## config.mk

```make
export PLATFORM = ihp-sg13g2
export DESIGN_NAME = sonar_escalonador
export DESIGN_NICKNAME = d
export VERILOG_FILES = /design/src/rtl/sonar_escalonador.sv
export SDC_FILE = /design/constraint.sdc
export NUM_CORES = 1
export LEC_CHECK = 0
export ABC_AREA = 1
export BUFFER_PORTS_ARGS = -buffer_cell sg13g2_buf_4
export CAP_MARGIN = 10
export CORE_MARGIN = 17
export CORE_UTILIZATION = 35
export DETAILED_ROUTE_END_ITERATION = 16
export GPL_TIMING_DRIVEN = 0
export PLACE_DENSITY_LB_ADDON = 0.12
export SLEW_MARGIN = 25
export SYNTH_ARGS = -nofsm -noshare
export SYNTH_HDL_FRONTEND = slang
export SYNTH_SLANG_ARGS = --single-unit
```

## constraint.sdc

```tcl
create_clock -name clock -period 1.55 [get_ports clock]
set_input_delay 0.0775 -clock clock [delete_from_list [all_inputs] [get_ports clock]]
set_output_delay 0.0775 -clock clock [all_outputs]
set_load 0.05 [all_outputs]
```

## src/rtl/sonar_escalonador.sv

```systemverilog
// sonar_escalonador: round-robin scheduler sharing one ultrasonic interface
// among N_SENSORES muxed sensors. Pulses medir, waits for pronto under a
// watchdog, tags results with the sensor id and enforces a minimum
// start-to-start interval between measurements.
// Optional: define ESCALONADOR_CONTA_FALHAS_EN to add the 8-bit saturating
// failure counter output 'falhas'.
module sonar_escalonador #(
  parameter int unsigned N_SENSORES = 4,
  parameter int unsigned SELW       = 2,
  parameter int unsigned W          = 12,
  parameter int unsigned INTERVALO  = 3000000,
  parameter int unsigned TIMEOUT    = 2500000
) (
  input  logic            clock,
  input  logic            reset,
  input  logic            ligar,
  input  logic            pronto_sensor,
  input  logic [W-1:0]    medida,
  output logic            medir,
  output logic            reset_sensor,
  output logic [SELW-1:0] sel,
  output logic [W-1:0]    dado,
  output logic [SELW-1:0] dado_id,
  output logic            dado_valido,
  output logic            erro,
  output logic [SELW-1:0] erro_id,
  output logic            ocupado,
  output logic [3:0]      db_estado
`ifdef ESCALONADOR_CONTA_FALHAS_EN
  ,
  output logic [7:0]      falhas
`endif
);

  localparam int unsigned INT_W = (INTERVALO > 1) ? $clog2(INTERVALO) : 1;
  localparam int unsigned WD_W  = (TIMEOUT > 1) ? $clog2(TIMEOUT) : 1;
  localparam logic [INT_W-1:0] INT_MAX  = INT_W'(INTERVALO - 1);
  localparam logic [WD_W-1:0]  WD_MAX   = WD_W'(TIMEOUT - 1);
  localparam logic [SELW-1:0]  SEL_LAST = SELW'(N_SENSORES - 1);

  typedef enum logic [3:0] {
    OCIOSO           = 4'b0000,
    DISPARA          = 4'b0001,
    AGUARDA          = 4'b0010,
    REGISTRA         = 4'b0011,
    FALHA            = 4'b0100,
    PROXIMO          = 4'b0101,
    ESPERA_INTERVALO = 4'b0110,
    ILEGAL           = 4'b1110
  } estado_t;

  estado_t           estado;
  logic [INT_W-1:0]  cnt_intervalo;
  logic [WD_W-1:0]   cnt_watchdog;

  // Scheduler FSM with interval counter, watchdog and captured result registers
  always_ff @(posedge clock) begin
    if (!reset) begin
      estado        <= OCIOSO;
      cnt_intervalo <= '0;
      cnt_watchdog  <= '0;
      sel           <= '0;
      dado          <= '0;
      dado_id       <= '0;
      erro_id       <= '0;
    end else begin
      // Interval counter runs outside ocioso and saturates; clears below override
      if (estado != OCIOSO && cnt_intervalo != INT_MAX)
        cnt_intervalo <= cnt_intervalo + INT_W'(1);

      case (estado)
        OCIOSO: begin
          if (ligar) begin
            estado        <= DISPARA;
            cnt_intervalo <= '0;
            cnt_watchdog  <= '0;
          end
        end
        DISPARA: begin
          estado       <= AGUARDA;
          cnt_watchdog <= '0;
        end
        AGUARDA: begin
          if (cnt_watchdog != WD_MAX)
            cnt_watchdog <= cnt_watchdog + WD_W'(1);
          // pronto takes priority over a coincident watchdog expiry
          if (pronto_sensor) begin
            estado  <= REGISTRA;
            dado    <= medida;
            dado_id <= sel;
          end else if (cnt_watchdog == WD_MAX) begin
            estado  <= FALHA;
            erro_id <= sel;
          end
        end
        REGISTRA, FALHA: begin
          estado <= PROXIMO;
          sel    <= (sel == SEL_LAST) ? '0 : sel + SELW'(1);
        end
        PROXIMO: begin
          estado <= ESPERA_INTERVALO;
        end
        ESPERA_INTERVALO: begin
          if (!ligar) begin
            estado <= OCIOSO;
          end else if (cnt_intervalo == INT_MAX) begin
            estado        <= DISPARA;
            cnt_intervalo <= '0;
            cnt_watchdog  <= '0;
          end
        end
        default: begin
          estado <= OCIOSO;
        end
      endcase
    end
  end

`ifdef ESCALONADOR_CONTA_FALHAS_EN
  // Saturating count of watchdog failures since reset
  always_ff @(posedge clock) begin
    if (!reset)
      falhas <= '0;
    else if (estado == AGUARDA && !pronto_sensor && cnt_watchdog == WD_MAX && falhas != 8'hFF)
      falhas <= falhas + 8'd1;
  end
`endif

  // Moore control outputs decoded from the registered state
  assign medir        = (estado == DISPARA);
  assign dado_valido  = (estado == REGISTRA);
  assign erro         = (estado == FALHA);
  assign reset_sensor = (estado == FALHA);
  assign ocupado      = (estado != OCIOSO);
  assign db_estado    = estado;

endmodule

```

---- Word level (Yosys, flattened, before mapping) ----
Cells that the tools add are included.
W data, S select, Z words.
storage, ports and cells
  bits of input ports ..................... 16
  output and inout bits ................... 27
  logic and storage cells ................. 54
  register bits ........................... 66
cells by class
  add/subtract/negate cells ............... 3
  bitwise gates (word level) .............. 1
  reductions and logical operators ........ 9
  muxes and demuxes ....................... 17
  eq/ne operators ......................... 17
operator list
  operator                 number
  $mux W22                 8
  $pmux W22 S4             1
  $add A22 B1 Y22 const B  2
  $eq A22 B22 Y1 const B   2
  $ne A22 B22 Y1 const B   2
  $pmux W22 S2             1
  $pmux W4 S6              1
  $mux W4                  5
  $eq A4 B3 Y1 const B     3
  $eq A4 B2 Y1 const B     2
  $ne A2 B2 Y1 const B     4
  $reduce_bool A4 Y1       2
  $ne A3 B3 Y1 const B     2
  $reduce_and A3 Y1        2
  $reduce_and A5 Y1        1
  $eq A4 B1 Y1 const B     1
  $logic_not A4 Y1         1
  $add A2 B1 Y2 const B    1
  $eq A2 B2 Y1 const B     1
  $mux W2                  1
  $reduce_and A2 Y1        1
  $reduce_or A2 Y1         1
  $logic_and A1 B1 Y1      1
  $not A1 Y1               1

---- Longest topological paths before layout ----
  word-level depth ........................ 6
  mapped depth ............................ 18
  gate-level depth less buffers ........... 18

---- Worst setup path after synthesis ----
Ideal clock, no wire load.
  kind .................................... register -> register
  start point ............................. register estado[0] (netlist: db_estado[0])
  end point ............................... register cnt_intervalo[21]
  cell stages (with the launch flop) ...... 14
  data required time ...................... 1.431 ns
  clock period less this slack ............ 2.003 ns
  setup time .............................. 0.119 ns
  data arrival time ....................... 1.885 ns
  path buffers ............................ 0
  slack ................................... -0.453 ns
  cells stage by stage .................... dfrbpq_1 -> nor2_2 -> nand2_2 -> inv_4 -> nor2b_2 -> nand4_1 -> nor3_2 -> nand4_1 -> nor3_2 -> nand4_1 -> nor3_2 -> and2_1 -> nor2_2 -> nor2_2
on the way
  word-level cells in the longest chain between the ends .. 6
  elaborated cells between the ends (all ways) .. 9
  classes of those cells .................. eq/ne (1); mux (5); reduce/logical (3)
RTL lines
  what                      line  source
  start: declaration        52    estado_t estado;
  start signal: assignment  59    estado <= OCIOSO;
  start signal: assignment  74    estado <= DISPARA;
  start signal: assignment  80    estado <= AGUARDA;
  $reduce_bool A4 Y1 (*)    -
  net ocupado               27    output logic ocupado,
  $logic_and A1 B1 Y1 (*)   68    if (estado != OCIOSO && cnt_intervalo != INT_MAX)
  $mux W22 (*)              68
  $mux W22                  106   end else if (cnt_intervalo == INT_MAX) begin
  $mux W22                  104   if (!ligar) begin
  $pmux W22 S2 (*)          71    case (estado)
  end signal: assignment    69    cnt_intervalo <= cnt_intervalo + INT_W'(1);
  end: declaration          53    logic [INT_W-1:0] cnt_intervalo;
Mark *: on every way through the listed nets, which the timed path passes. The rest lies on a longest branch.
A chain may end at the register's enable or synchronous reset.

---- Worst setup path in the final report ----
  start point ............................. register cnt_intervalo[5]
  end point ............................... register cnt_watchdog[18]
on the way
  word-level cells in the longest chain between the ends .. 3
RTL lines
  what                         line  source
  $eq A22 B22 Y1               106
  $ne A2 B2 Y1 (no line)       -
  $reduce_and A5 Y1 (no line)  -
  end signal: assignment       85    cnt_watchdog <= cnt_watchdog + WD_W'(1);
  end: declaration             54    logic [WD_W-1:0] cnt_watchdog;
No other way between the ends.

==> flow_metrics.py <==
metrics = {
    "die": {
        "placementRows": 33,
        "io_pins": 43,
        "die_w_um": 164,
        "core_um2": 16200,
        "die-area_um2": 27000,
        "die_y_um": 164,
        "nWellTaps": 0,
        "initial_core_util_pct": 36.8,
    },
    "global_route": {
        "grt_pass1_vias": 3329,
        "grt_max_degree": 17,
        "grt_pass1_wl_mm": 19.7,
        "overflow": 0,
        "grt.total_usage_pct": 6.54,
        "antenna_found_initial": 0,
    },
    "routing": {
        "wl_per_cell_um": 19.5,
        "route.detailed.drc": 0,
        "drt-metal2-wl_mm": 6.62,
        "first_pass_iters": 4,
        "wirelength_mm": 12.7,
        "final_antenna_net_count": 0,
        "wl_metal4_um": 372,
        "wl_metal3_mm": 5.66,
        "num_vias": 3217,
        "drt-initial-drc-count": 128,
        "vias_per_cell": 4.96,
        "top_layer": "Metal4",
    },
    "clock_tree": {
        "cts-buffers-inserted": 17,
        "root_buffer": "buf_4",
        "clk_pin_slew_ns": 0.03,
        "clkLatencyLatePin_ns": 0.33,
        "cts_tree": "done",
        "clk_path_buf_depth": 2,
        "htree_levels": 4,
        "cts_num_sinks": 65,
    },
    "placement": {
        "place_area_um2": 7080,
        "place_congestion": 0.529,
        "dpl.hpwl_mm": 8.35,
        "io_buffers": 40,
    },
    "synthesis": {
        "syn_inst": 409,
        "synth_cell_types": 26,
        "yosysWarnings": 1,
        "syn-cell-area_um2": 5950,
        "syn-mean-instance-area_um2": 14.5,
        "yosys_register_bits": 65,
        "synth-seq-area-share_pct": 53.5,
        "ys.flop_type": "dfrbpq_1",
    },
    "layout": {
        "fin_nets": 651,
        "final_area_um2": 8950,
        "synthToLayoutAreaGrowth_pct": 50.5,
        "num_antenna_cells": 0,
        "layout_commonest_cell": "buf_1",
        "layout_common_cells": "74 x buf_1, 65 x tiehi, 62 x inv_1",
        "postLayoutCoreUtil_pct": 55.4,
        "drive_gt1_share_pct": 33.2,
    },
    "timing": {
        "fmax_mhz": 550,
        "setup_ws_ns": -0.269,
        "slew_headroom_pct": 82.0,
        "worst_pin_slew_ns": 0.452,
        "fin_skew_ns": 0.00355,
        "period_minus_slack_ns": 1.82,
        "drv_fanout": 1,
        "rsz0062_at_grt": "yes",
        "slew_viol_final": 0,
        "final_hold_viol_count": 0,
        "fin_crit_sh_pct": 117,
        "finalSetupViolCount": 18,
        "whs_ns": 0.0610,
    },
    "power": {
        "p_total_mw": 5.38,
        "p_clk_share_pct": 24.6,
        "p_sw_share_pct": 27.1,
        "vdd_drop_max_uv": 22200,
        "leakagePower_nw": 500,
        "seqPwrFrac_pct": 47.3,
        "p_per_area_nw_per_um2": 601,
        "internal_power_mw": 3.92,
        "power.share.combinational_pct": 28.1,
        "power.switching_mw": 1.46,
    },
    "critical_path": {
        "crit_required_ns": 1.77,
        "path_class": "reg -> reg",
        "cp_slowest_cell": "dfrbpq_2",
        "worstPathArrival_ns": 2.04,
        "end_kind": "flop",
        "cpMostUsedCell": "nand2_2",
        "crit_chain": "inv_1 > nor2_1 > nand2_2 > nor2_1 > nand3_1 > nand2_2 > buf_2 > nand2_2 > inv_2 > nand2_2 > nor2_2 > nand2_2 > nor2_2 > and2_2 > nand4_1 > nor4_2 > buf_1 > nor3_1",
        "max_stage_delay_ns": 0.20,
        "crit_fanout": 3,
        "worst_setup_path_start_kind": "flop",
        "r2r_setup_slack_ns": -0.27,
    },
    "min_path": {
        "hp-class": "in -> reg",
    },
    "job": {
        "maxCapViolations": 0,
    },
    "run_status": {
        "violations": "fanout limit, setup timing",
        "status": "finished, violations left",
    },
}
[sequential cells by signal, indices dropped and copies added, names as in the netlist]
register and count:
erro_id 2, db_estado 3, cnt_watchdog 22, dado 12
cnt_intervalo 22, dado_id 2, sel 2
[cells by family (layout without fill, tap and decap cells)]
logic type             Yosys count  in the layout  synth area share (%)
other                            2             66                 0.244
flip-flops                      65             65                  53.5
XOR/XNOR                         1              1                 0.244
AO/OA/AOI/OAI                   49             49                  7.57
AND/OR/NAND/NOR                218            218                  31.0
buffers and inverters           74            249                  7.38
[cells in the mapped netlist, types with 2 or more instances]
| library cell | number | share of area, % |
|---|---|---|
| nand4_1 | 6 | 1.1 |
| inv_1 | 62 | 5.7 |
| nand3_1 | 11 | 1.7 |
| nor4_1 | 3 | 0.55 |
| nor2b_2 | 2 | 0.43 |
| nor2b_1 | 6 | 0.92 |
| nor3_2 | 5 | 1.4 |
| and2_1 | 6 | 0.92 |
| nand2_1 | 45 | 5.5 |
| nor2_2 | 7 | 1.3 |
| dfrbpq_1 | 65 | 54 |
| nand2_2 | 5 | 0.92 |
| nor2_1 | 75 | 9.2 |
| a21oi_1 | 25 | 3.8 |
| nor3_1 | 45 | 6.9 |
| buf_1 | 9 | 1.1 |
| o21ai_1 | 23 | 3.5 |
[area by class of cell]
type	count	area, um2
Buffer	9	81.6
Clock buffer	17	392
Clock inverter	15	81.6
Fill cell	923	7220
Inverter	65	430
Multi-Input combinational cell	268	2640
Sequential cell	65	3240
Tie cell	66	479
Timing Repair Buffer	143	1610
[power by group through the flow]
stage                     Clock [mW]  Sequential (mW)  Combinational (mW)
after floorplan                    0             2.74               0.492
after global placement             0             2.58                1.03
after detailed placement           0             2.58                1.05
after CTS                       1.35             2.54                1.31
after global routing            1.44             2.55                1.63
final                           1.32             2.54                1.51
[repair_timing]
item / CTS / global route
hold endpoints to repair: 15 / 0
setup buffers: 77 / 31
pin swaps: 42 / 46
gates resized for setup: 70 / 80
endpoints found under the setup margin: 37 / 46
hold buffers: 15 / 0
[stage by stage]
step / setup TNS [ns] / setup WS [ns] / std cells
finish: -2.65 / -0.269 / 648
global route: -6.11 / -0.421 / 648
CTS: -3.11 / -0.270 / 637
detailed placement: -10.04 / -0.528 / 520
global placement: -9.07 / -0.471 / 513
floorplan: -3.63 / -0.331 / 473
[critical path, delay by kind of cell (launching register included)]
family / cells / cell delay (ns)
flip-flops: 1 / 0.20
buffers and inverters: 4 / 0.26
AND/OR/NAND/NOR: 14 / 1.23
[per-layer routing]
metal	vias to the layer above	global-route usage, %
Metal1	1762	-
Metal2	1397	16.0
Metal3	58	10.6
Metal4	0	0.152
Metal5	-	0
[worst paths after layout]
kind / end / start / cells past startpoint
worst max-delay path: cnt_watchdog[18]$_SDFFE_PN0P_ / cnt_intervalo[5]$_SDFF_PN0_ / 18
worst max register to register: cnt_watchdog[18]$_SDFFE_PN0P_ / cnt_intervalo[5]$_SDFF_PN0_ / 18
worst min-delay path: erro_id[0]$_SDFFE_PN0P_ / pronto_sensor / 4
worst min register to register: erro_id[0]$_SDFFE_PN0P_ / erro_id[0]$_SDFFE_PN0P_ / 2
Note: power is estimated with default switching activity, not from simulation.
